`src/rtl/mem_access_stage_pkg.sv`:
```
// Shared types for the MEM stage: access FSM states, address-select codes and
// the word-alignment helper.
package mem_access_stage_pkg;

    typedef enum logic [1:0] {
        MEM_IDLE,
        MEM_IND,
        MEM_DONE
    } lc3b_mem_state;

    localparam logic [1:0] ADDRSEL_ALU   = 2'd0;
    localparam logic [1:0] ADDRSEL_ADDER = 2'd1;
    localparam logic [1:0] ADDRSEL_TRAP  = 2'd2;

    // Word accesses ignore the low address bit; byte accesses keep it as the lane.
    function automatic logic [15:0] word_align(input logic [15:0] addr, input logic is_byte);
        return is_byte ? addr : {addr[15:1], 1'b0};
    endfunction

endpackage

```
`src/rtl/mem_access_stage_byte_lane_align.sv`:
```
// Combinational byte-lane handling: lane select / zero-extend on reads,
// byte replication and lane enables on writes.
module byte_lane_align (
    input  logic        i_is_byte,
    input  logic        i_lane,
    input  logic [15:0] i_wdata,
    input  logic [15:0] i_rdata,
    output logic [1:0]  o_byte_enable,
    output logic [15:0] o_wdata,
    output logic [15:0] o_rdata
);

    always_comb begin
        o_byte_enable = 2'b11;
        o_wdata       = i_wdata;
        o_rdata       = i_rdata;
        if (i_is_byte) begin
            o_byte_enable = i_lane ? 2'b10 : 2'b01;
            o_wdata       = {i_wdata[7:0], i_wdata[7:0]};
            o_rdata       = i_lane ? {8'h00, i_rdata[15:8]} : {8'h00, i_rdata[7:0]};
        end
    end

endmodule

```
`src/rtl/mem_access_stage.sv`:
```
// MEM pipeline stage: drives the data-memory port for single and indirect
// (LDI/STI) accesses and stalls the pipeline until the access completes.
module mem_access_stage
    import mem_access_stage_pkg::*;
#(
    parameter bit INDIRECT_EN = 1'b1
) (
    input  logic        clk,
    input  logic        reset,
    input  logic        mem_read,
    input  logic        mem_write,
    input  logic        is_ldi,
    input  logic        is_sti,
    input  logic        is_ldb_stb,
    input  logic [1:0]  addr_sel,
    input  logic [15:0] alu_out,
    input  logic [15:0] addr_adder_out,
    input  logic [15:0] trapvector,
    input  logic [15:0] dest_data,
    input  logic        ext_stall,
    input  logic        d_resp,
    input  logic [15:0] d_rdata,
    output logic        d_read,
    output logic        d_write,
    output logic [15:0] d_address,
    output logic [15:0] d_wdata,
    output logic [1:0]  d_byte_enable,
    output logic [15:0] mem_rdata,
    output logic        mem_stall
);

    lc3b_mem_state r_state;
    lc3b_mem_state w_next_state;
    logic [15:0]   r_data;
    logic [15:0]   r_ind;

    logic          w_req;
    logic          w_indirect;
    logic [15:0]   w_sel_addr;
    logic [15:0]   w_raw_addr;
    logic          w_byte;
    logic          w_is_write;
    logic          w_access_en;
    logic          w_ind_load;
    logic          w_data_load;
    logic [15:0]   w_rdata_aligned;

    assign w_req      = mem_read | mem_write;
    assign w_indirect = INDIRECT_EN & (is_ldi | is_sti);

    always_comb begin
        unique case (addr_sel)
            ADDRSEL_ALU:   w_sel_addr = alu_out;
            ADDRSEL_ADDER: w_sel_addr = addr_adder_out;
            ADDRSEL_TRAP:  w_sel_addr = trapvector;
            default:       w_sel_addr = alu_out;
        endcase
    end

    always_ff @(posedge clk or posedge reset) begin
        if (reset) begin
            r_state <= MEM_IDLE;
        end else begin
            r_state <= w_next_state;
        end
    end

    always_comb begin
        w_next_state = r_state;
        w_ind_load   = 1'b0;
        w_data_load  = 1'b0;
        unique case (r_state)
            MEM_IDLE: begin
                if (w_req && d_resp) begin
                    if (w_indirect) begin
                        w_ind_load   = 1'b1;
                        w_next_state = MEM_IND;
                    end else begin
                        w_data_load  = 1'b1;
                        w_next_state = MEM_DONE;
                    end
                end
            end
            MEM_IND: begin
                if (w_req && d_resp) begin
                    w_data_load  = 1'b1;
                    w_next_state = MEM_DONE;
                end
            end
            MEM_DONE: begin
                if (!ext_stall) begin
                    w_next_state = MEM_IDLE;
                end
            end
            default: w_next_state = MEM_IDLE;
        endcase
    end

    always_comb begin
        w_raw_addr  = w_sel_addr;
        w_byte      = 1'b0;
        w_is_write  = 1'b0;
        w_access_en = 1'b0;
        unique case (r_state)
            MEM_IDLE: begin
                // Pointer fetch of LDI/STI is always a word read.
                w_raw_addr  = w_sel_addr;
                w_byte      = is_ldb_stb & ~w_indirect;
                w_is_write  = mem_write & ~mem_read & ~w_indirect;
                w_access_en = w_req;
            end
            MEM_IND: begin
                w_raw_addr  = r_ind;
                w_byte      = is_ldb_stb;
                w_is_write  = is_sti & ~mem_read;
                w_access_en = w_req;
            end
            default: begin
                w_access_en = 1'b0;
            end
        endcase
        d_address = word_align(w_raw_addr, w_byte);
        d_read    = ~reset & w_access_en & ~w_is_write;
        d_write   = ~reset & w_access_en & w_is_write;
        mem_stall = ~reset & (ext_stall | (w_req & (r_state != MEM_DONE)));
        mem_rdata = (~reset && r_state == MEM_DONE) ? r_data : 16'h0000;
    end

    byte_lane_align u_align (
        .i_is_byte     (w_byte),
        .i_lane        (d_address[0]),
        .i_wdata       (dest_data),
        .i_rdata       (d_rdata),
        .o_byte_enable (d_byte_enable),
        .o_wdata       (d_wdata),
        .o_rdata       (w_rdata_aligned)
    );

    always_ff @(posedge clk or posedge reset) begin
        if (reset) begin
            r_data <= 16'h0000;
            r_ind  <= 16'h0000;
        end else begin
            if (w_ind_load) begin
                r_ind <= d_rdata;
            end
            if (w_data_load) begin
                r_data <= w_rdata_aligned;
            end
        end
    end

endmodule

```
`config.mk`:
```
export PLATFORM = ihp-sg13g2
export DESIGN_NAME = mem_access_stage
export DESIGN_NICKNAME = d
export VERILOG_FILES = /design/src/rtl/mem_access_stage_pkg.sv /design/src/rtl/mem_access_stage_byte_lane_align.sv /design/src/rtl/mem_access_stage.sv
export SDC_FILE = /design/constraint.sdc
export NUM_CORES = 1
export LEC_CHECK = 0
export ABC_AREA = 1
export CORE_MARGIN = 25
export CORE_UTILIZATION = 55
export DETAILED_ROUTE_END_ITERATION = 10
export DONT_BUFFER_PORTS = 1
export PLACE_DENSITY = 0.75
export RECOVER_POWER = 50
export SYNTH_ARGS = -nofsm -noshare
export SYNTH_HDL_FRONTEND = slang
export SYNTH_SLANG_ARGS = --single-unit
```
`constraint.sdc`:
```
create_clock -name clk -period 1.2 [get_ports clk]
set_input_delay 0.12 -clock clk [delete_from_list [all_inputs] [get_ports clk]]
set_output_delay 0.12 -clock clk [all_outputs]
set_load 0.1 [all_outputs]
```
==> results of run 1 <==
## registers in the layout, summed over array words and instances (netlist names)
signal	count
r_ind	16
r_data	16
r_state	2
## worst paths after layout
path	to
min in group asynchronous	r_state[0]
min reg2reg	r_ind[7]
min	r_data[12]
max reg2reg	r_data[6]
max	d_address[0]
max in group asynchronous	r_ind[11]
## power breakdown
group	internal (mW)	switching, mW	total, mW
combinational	1.26	2.13	3.39
sequential	2.25	0.156	2.41
clock	0.290	0.280	0.570
total	3.80	2.56	6.36
## per-stage QoR
stage / power [mW] / setup slack (ps) / std cells
after floorplan: 4.62 / -128 / 299
after global placement: 5.56 / 134 / 353
after detailed placement: 5.65 / 74.6 / 353
after CTS: 6.30 / -34.2 / 374
after global routing: 6.64 / -140 / 378
final: 6.36 / -50.9 / 378
## logic make-up after synthesis
| group | Yosys count |
|---|---|
| simple gates | 114 |
| buf+inv | 73 |
| compound gates | 70 |
| flops | 34 |
| mux | 8 |
## placed cells by master (no fill, tap or decap)
master,count
a21o_1,1
a21oi_1,21
a221oi_1,11
a22oi_1,19
and2_1,1
buf_1,31
buf_16,1
buf_2,6
buf_4,16
buf_8,44
dfrbpq_1,32
dfrbpq_2,2
inv_1,51
inv_2,1
inv_4,2
mux2_1,8
nand2_1,57
nand2_2,5
nand2b_1,2
nand3_1,19
nand3b_1,1
nor2_1,3
nor2_2,14
nor2b_1,2
nor2b_2,9
nor3_1,1
o21ai_1,18
## final cells by class
| class | instances | area (µm²) |
|---|---|---|
| flip-flops and latches | 34 | 1670 |
| repair buffers | 89 | 1460 |
| clock buffers | 9 | 131 |
| inverters | 48 | 274 |
| multi-input cells | 192 | 1870 |
| clock inverters | 6 | 32.7 |
| fillers | 275 | 1220 |
## repair_timing
action / in CTS / in global routing
pin swaps: 7 / 12
gates resized for setup: 14 / 10
setup endpoints to repair: 28 / 50
setup buffers: 6 / 6
## metal layers
| metal | part of all wire | vias up |
|---|---|---|
| Metal3 | 0.45 | 75 |
| Metal5 | 0 | - |
| Metal1 | - | 1155 |
| Metal2 | 0.50 | 1086 |
| Metal4 | 0.042 | 0 |
==> flow_summary.toml, run 1 <==
[timing]
fmax_ghz = 0.799
fanout_violations = 0
fin_crit_sh = 1.04
min_period_ps = 1250
rsz0062_at_grt = "true"
timing.hold.ws_ps = 25.5
drv_slew = 0
finalClockSkew_ps = 3.93
setup_slack_ps = -50.9
setup-tns-final_ps = -274
maxSlewHeadroom = 0.888
final-setup-viol-count = 14
tightest_slew_ps = 280
report.final.hold_viol_count = 0

[worst_hold_path]
hp-start = "d_rdata[12]"
hp-class = "input port to flop"
min_path_cells = 2

[power_and_ir_drop]
power.density_nw_per_um2 = 1170
leakagePower_nw = 131
vdd_drop_max_mv = 8.68

[placed_design]
gp_congestion = 0.615
placed_area_um2 = 5090
io_buffers = 0
dp_hpwl_um = 9840

[setup_path]
reg2reg_slack_ps = 10
worstPathCellList = "nor2_2 -> nand2_2 -> nand2_2 -> nand2_2 -> nor2_2 -> nand2_2 -> buf_4 -> inv_4 -> buf_16"
crit_required_ps = 1080
cpMostUsedCell = "nand2_2"
start_kind = "flop"
critical-path-max-stage-delay_ps = 210
critical_path_cell_count = 9
ff2ff_path_depth = 11
worstPathMaxFanout = 5
end_kind = "output pin"
path_buf_inv = 3
rr_startpoint = "r_state[0]"
critPathKind = "flop to output pin"
startpoint = "r_state[0]"
crit_family = "simple AND/OR/NAND/NOR gates"
cpMaxStageDelayCell = "dfrbpq_2"
crit_arrival_ps = 1130

[synth]
synth_area_leaders = "dfrbpq_1 (42%), nand2_1 (11%), inv_1 (6.4%)"
synth_fp_nets = 390
synth_comb_area_leader = "simple AND/OR/NAND/NOR gates"
synth_compound_area_frac = 0.187
syn-cell-area_um2 = 3920
yosys-top-cells-count = "nand2_1 (60), inv_1 (46), dfrbpq_1 (34)"
synth_seq_area_share = 0.424
synth_area_per_cell_um2 = 13.1
ys_warn_count = 1
yosysMostFrequentCell = "nand2_1"
synth_xor_area_frac = 0
yosys.cell_types.count = 21
synth.area.mux_share = 0.0370
yosys.area.top_type = "dfrbpq_1"
synth_seq_cells = 34
yosysTopAreaCellShare = 0.424
synthSimpleGateAreaFrac = 0.234
yosys_most_used_dff = "dfrbpq_1"
syn_inst = 299

[route]
viasPerCell = 6.13
totalWireLength_um = 11700
avgRoutedWirePerCell_um = 30.9
ant_nets = 0
first_pass_iters = 4
remaining_drc_errors = 0
drt-initial-drc-count = 178
wl_metal3_um = 5300
wl_metal4_um = 496
metal2_length_um = 5880
vias = 2316

[layout]
syn_to_final_growth_pct = 38.7
antenna_cells = 0
design_area_um2 = 5450
drive_above_1_share = 0.265
final_nets = 465
utilization = 0.817

[grt]
grt_pass1_wl_um = 16400
grtUsagemetal3 = 0.133
gr-total-overflow = 0
metal4_usage = 0
use_metal2 = 0.214
antenna_found_initial = 0
busiest_layer = "Metal2"
grt_max_degree = 9
grt_pass1_vias = 2298
grt.total_usage = 0.0847

[floorplanning]
row_count = 21
tap_cells = 0
ios = 144
die_w_um = 134
die_area_um2 = 18100
die_height_um = 134
coreArea_um2 = 6670
start_util = 0.589

[clock_network]
clk_pin_slew_ps = 40
clockRootBuffer = "buf_4"
cts_tree = "done"
cts.sinks = 34
cts_hold_buf = 0
htree_levels = 3
cts_made_buffers = 9
cts.path.max_buffers = 2
clock_latency_ps = 220

[flow_run]
cap_violations = 0

[run_status]
status = "finished with violations"
violations = "negative setup slack"
No activity file was read; power rests on OpenSTA's default activity.
==> inputs of run 2 (changes only) <==
Settings changed: ABC_AREA 1 to default.
==> run 2 against run 1 <==
Compared with the run above:
- the run still ends with negative setup slack unresolved
- final area grew 11%
- non-clock buffer count fell by 2
- sequential power is essentially flat
- synthesized cell count rose by 2.0%
- utilization fell by 4.0 points
- fmax is 2.5% higher
- area after synthesis rose by 13%
- wire length up 7.1%
- sequential cell count did not move
- critical path depth decreased by 1
- clock-buffer cell count unchanged
- global-route usage is 0.59 points lower
- critical endpoint is now r_data[3]
- largest cell class unchanged
==> flow_summary.toml, run 2 <==
[run_status]
status = "finished with violations"
violations = "negative setup slack"

[setup_path]
end_kind = "flop"
worstPathCellList = "buf_1 -> nand2b_2 -> buf_1 -> a221oi_1 -> buf_2 -> and3_1 -> a22oi_1 -> o21ai_1"
r2r-end = "r_data[3]"
rr_startpoint = "r_state[1]"
crit_family = "buffers and inverters"
crit_required_ps = 1280
critPathKind = "flop to flop"
startpoint = "r_state[1]"
reg2reg_slack_ps = -20
cpMaxStageDelayCell = "dfrbpq_2"
critical-path-max-stage-delay_ps = 210
ff2ff_path_depth = 8
crit_arrival_ps = 1300
worstPathMaxFanout = 8
endpoint = "r_data[3]"
path_buf_inv = 3
cpMostUsedCell = "buf_1"
critical_path_cell_count = 8
start_kind = "flop"

[synth]
synth_seq_cells = 34
syn_inst = 305
ys_warn_count = 1
yosys_most_used_dff = "dfrbpq_1"
synth_fp_nets = 396
yosys.cell_types.count = 24
synth_area_per_cell_um2 = 14.5
yosys.area.top_type = "dfrbpq_1"
synth_seq_area_share = 0.376
yosysMostFrequentCell = "o21ai_1"
synth_area_leaders = "dfrbpq_1 (38%), mux2_1 (17%), o21ai_1 (10%)"
yosys-top-cells-count = "o21ai_1 (49), nand2_1 (42), mux2_1 (41)"
yosysTopAreaCellShare = 0.376
syn-cell-area_um2 = 4430

[route]
avgRoutedWirePerCell_um = 33.2
metal2_length_um = 6490
ant_nets = 0
remaining_drc_errors = 0
wl_metal4_um = 593
vias = 2388
totalWireLength_um = 12500
wl_metal3_um = 5410
drt-initial-drc-count = 199
first_pass_iters = 4
viasPerCell = 6.33

[timing]
timing.hold.ws_ps = 8.86
min_period_ps = 1220
maxSlewHeadroom = 0.890
fanout_violations = 0
fin_crit_sh = 1.02
final-setup-viol-count = 5
setup_slack_ps = -20.4
report.final.hold_viol_count = 0
finalClockSkew_ps = 4.02
fmax_ghz = 0.819
rsz0062_at_grt = "true"
drv_slew = 0
tightest_slew_ps = 276

[flow_run]
cap_violations = 0

[grt]
grt.total_usage = 0.0788
grt_pass1_wl_um = 16800
antenna_found_initial = 0
gr-total-overflow = 0
grt_max_degree = 48
grt_pass1_vias = 2261

[layout]
layout_commonest_cell = "o21ai_1"
final_nets = 464
fillers = 315
design_area_um2 = 6030
final_cell_mix = "o21ai_1 (49), buf_8 (48), mux2_1 (41), dfrbpq_1 (32), nand2_1 (27)"
top_regs = "r_data: 16 flops, r_ind: 16 flops, r_state: 2 flops"
layout.cells.non_filler = 377
antenna_cells = 0
syn_to_final_growth_pct = 36.2
utilization = 0.777
drive_above_1_share = 0.255

[clock_network]
cts.sinks = 34
htree_levels = 3
cts_tree = "done"
cts_made_buffers = 9
clk_pin_slew_ps = 40
clockRootBuffer = "buf_4"
clock_latency_ps = 220
cts.path.max_buffers = 2

[worst_hold_path]
hp-class = "input port to flop"

[floorplanning]
row_count = 23
die_height_um = 140
coreArea_um2 = 7760
ios = 144
die_area_um2 = 19500
tap_cells = 0
die_w_um = 140
start_util = 0.571

[placed_design]
placed_area_um2 = 5400
dp_hpwl_um = 9720
dp_cells = 343
gp_congestion = 0.581
io_buffers = 0

[power_and_ir_drop]
leakagePower_nw = 173
total_power_mw = 5.78
vdd_drop_max_mv = 10.1
power.density_nw_per_um2 = 959
run 2: cell types whose count changed in the layout (fill, tap and decap cells not counted), sizes merged, moves of 4 or more:
cell    change
buf         -4
and2       +16
mux2       +33
a221oi     -10
o21ai      +31
nor2       -12
and3        +8
a21oi      -19
a22oi      -10
inv        -34
nand2b     +25
nand2      -20
nor2b       -9
run 2: worst min-delay path by stage:
stage | cells past startpoint | slack [ps] | to | startpoint
6_report | 2 | 9 | r_data[9] | d_rdata[9]
2_1_floorplan | 2 | 230 | r_data[10] | d_rdata[10]
4_1_cts | 2 | 0.7 | r_data[14] | d_rdata[14]
5_1_grt | 2 | -4 | r_data[13] | d_rdata[13]
3_5_place_dp | 2 | 240 | r_data[14] | d_rdata[14]
3_3_place_gp | 2 | 230 | r_data[12] | d_rdata[12]
run 2: repair_timing:
item | 4_1_cts | 5_1_grt
endpoints found under the hold margin | 0 | 2
resized for setup | 10 | 38
setup endpoints to repair | 40 | 61
cloned | 0 | 0
pin swaps | 1 | 6
setup buffers | 8 | 10
hold buffers | 0 | 2
run 2: metrics by stage:
step | setup TNS, ps | setup slack [ps]
2_1_floorplan | -1880 | -123
3_3_place_gp | 0 | 121
3_5_place_dp | 0 | 56.5
4_1_cts | -42.9 | -14.5
5_1_grt | -2150 | -70.7
6_report | -30.0 | -20.4
run 2: metal layers:
| layer | up-vias | track usage | share of wire |
|---|---|---|---|
| Metal5 | - | 0 | 0.0014 |
| Metal1 | 1196 | - | - |
| Metal3 | 113 | 0.127 | 0.43 |
| Metal4 | 2 | 0.000237 | 0.047 |
| Metal2 | 1077 | 0.196 | 0.52 |
run 2: where the power goes:
group / internal [mW] / total (mW) / switching [mW]
sequential: 2.22 / 2.43 / 0.215
combinational: 1.18 / 2.79 / 1.61
clock: 0.289 / 0.560 / 0.270
run 2: area by class of cell:
class | count | area, µm² | area share
clock buffer | 9 | 131 | 0.0217
clock inverter | 6 | 32.7 | 0.00542
inverter | 14 | 78.0 | 0.0129
multi-input combinational | 227 | 2510 | 0.416
sequential | 34 | 1670 | 0.277
timing repair buffer | 87 | 1610 | 0.267
run 2: kinds of logic after synthesis:
group,share of synthesized area
muxes,0.168
DFF,0.376
and+or+nand+nor,0.244
AOI/OAI and AO/OA,0.137
buffers and inverters,0.0750
==> inputs of run 3 (changes only) <==
Settings changed: CORE_MARGIN 25 to default.
==> run 3 against run 2 <==
Compared with the run above:
- the run still ends with negative setup slack unresolved
- sequential share of layout area grew 0.50 points
- sequential cell count is the same
- sequential power is essentially flat
- clock-buffer cell count is the same
- global-route usage grew 1.2 points
- worst hold slack gained 4.6 ps
- fmax shrank 4.3%
- critical path type is now flop to output pin
==> flow_summary.toml, run 3 (synthesized netlist as in run 2, its figures left out) <==
[run_status]
status = "finished with violations"
violations = "negative setup slack"

[setup_path]
crit_required_ps = 1080
cpMostUsedCell = "nand2_2"
critical-path-max-stage-delay_ps = 230
worstPathMaxFanout = 5
cpMaxStageDelayCell = "nor2b_2"
crit_family = "simple AND/OR/NAND/NOR gates"
crit_arrival_ps = 1150
path_buf_inv = 2
end_kind = "output pin"
start_kind = "flop"
worstPathCellList = "nor2b_2 -> buf_1 -> nand2_1 -> nand3_1 -> nand2_2 -> nand2_2 -> buf_8"
reg2reg_slack_ps = 20
critPathKind = "flop to output pin"

[floorplanning]
row_count = 23
coreArea_um2 = 7760
die_area_um2 = 15600
start_util = 0.571
die_height_um = 125
tap_cells = 0
die_w_um = 125
ios = 144

[grt]
gr-total-overflow = 0
grt_pass1_vias = 2304
grt_max_degree = 48
grt.total_usage = 0.0909
grt_pass1_wl_um = 15600
antenna_found_initial = 0

[clock_network]
clk_pin_slew_ps = 40
cts_made_buffers = 9
cts_tree = "done"
clock_latency_ps = 210
clockRootBuffer = "buf_4"
cts.sinks = 34
htree_levels = 3
cts.path.max_buffers = 2

[placed_design]
gp_congestion = 0.594
dp_hpwl_um = 8480
placed_area_um2 = 5300
io_buffers = 0
dp_cells = 345

[layout]
top_regs = "r_data: 16 flops, r_ind: 16 flops, r_state: 2 flops"
fillers = 331
layout_commonest_cell = "o21ai_1"
layout.cells.non_filler = 374
antenna_cells = 0
syn_to_final_growth_pct = 33.8
final_cell_mix = "o21ai_1 (49), buf_8 (48), mux2_1 (41), nand2_1 (33), dfrbpq_1 (32)"
utilization = 0.763
design_area_um2 = 5920
final_nets = 461
drive_above_1_share = 0.235

[flow_run]
cap_violations = 0

[route]
totalWireLength_um = 10800
remaining_drc_errors = 0
wl_metal4_um = 656
top_layer_used = "Metal5"
wl_metal3_um = 4700
drt-initial-drc-count = 148
ant_nets = 0
metal2_length_um = 5450
viasPerCell = 6.25
avgRoutedWirePerCell_um = 28.9
vias = 2339
first_pass_iters = 4

[power_and_ir_drop]
power.density_nw_per_um2 = 953
leakagePower_nw = 175
vdd_drop_max_mv = 6.39

[timing]
fmax_ghz = 0.784
fin_crit_sh = 1.06
drv_slew = 0
timing.hold.ws_ps = 13.4
setup-tns-final_ps = -612
rsz0062_at_grt = "true"
setup_slack_ps = -74.9
final-setup-viol-count = 35
fanout_violations = 0
tightest_slew_ps = 285
min_period_ps = 1270
finalClockSkew_ps = 3.57
report.final.hold_viol_count = 0
maxSlewHeadroom = 0.886

[worst_hold_path]
hp-class = "input port to flop"
==> run 3: timing repair <==
action,CTS,global route
setup buffers,5,8
hold buffers,0,2
pin swaps,3,3
setup endpoints to repair,40,51
gates resized for setup,16,37
hold endpoints to repair,0,2
==> run 3: worst register-to-register path, stage delays in order (launching register included) <==
cell and delay (ps):
dfrbpq_2 220, nor2b_2 230, buf_1 120, nand2_1 50, nand3_1 70, buf_1 110, buf_4 130, a22oi_1 70
o21ai_1 50
==> run 3: per-layer routing <==
layer	up-vias	track usage
Metal1	1191	-
Metal2	1053	0.233
Metal3	93	0.142
Metal4	2	0
Metal5	-	0
==> run 3: final timing paths <==
path,from,end,cells after the start
max,r_state[0],d_byte_enable[1],7
min,d_rdata[13],r_data[13],2
max reg2reg,r_state[0],r_data[6],8
min reg2reg,r_data[13],r_data[13],2
max in group asynchronous,reset,r_data[10],3
min in group asynchronous,reset,r_ind[11],1
==> run 3: through the flow <==
stage / power [mW] / worst slack [ps]
after floorplan: 4.14 / -123
after global placement: 4.62 / 129
after detailed placement: 4.67 / 93.6
after CTS: 5.31 / 0.361
after global routing: 5.86 / -139
final: 5.65 / -74.9
==> run 3: layout make-up <==
cell class	instances	area (µm²)	share of cell area
multi-input combinational	227	2480	0.419
sequential	34	1670	0.282
timing repair buffer	84	1530	0.259
clock buffer	9	131	0.0221
inverter	14	78.0	0.0132
clock inverter	6	32.7	0.00551
==> run 3: power by group <==
group / switching [mW] / internal (mW) / total, mW
Sequential: 0.198 / 2.22 / 2.42
Combinational: 1.55 / 1.13 / 2.68
Clock: 0.265 / 0.289 / 0.555
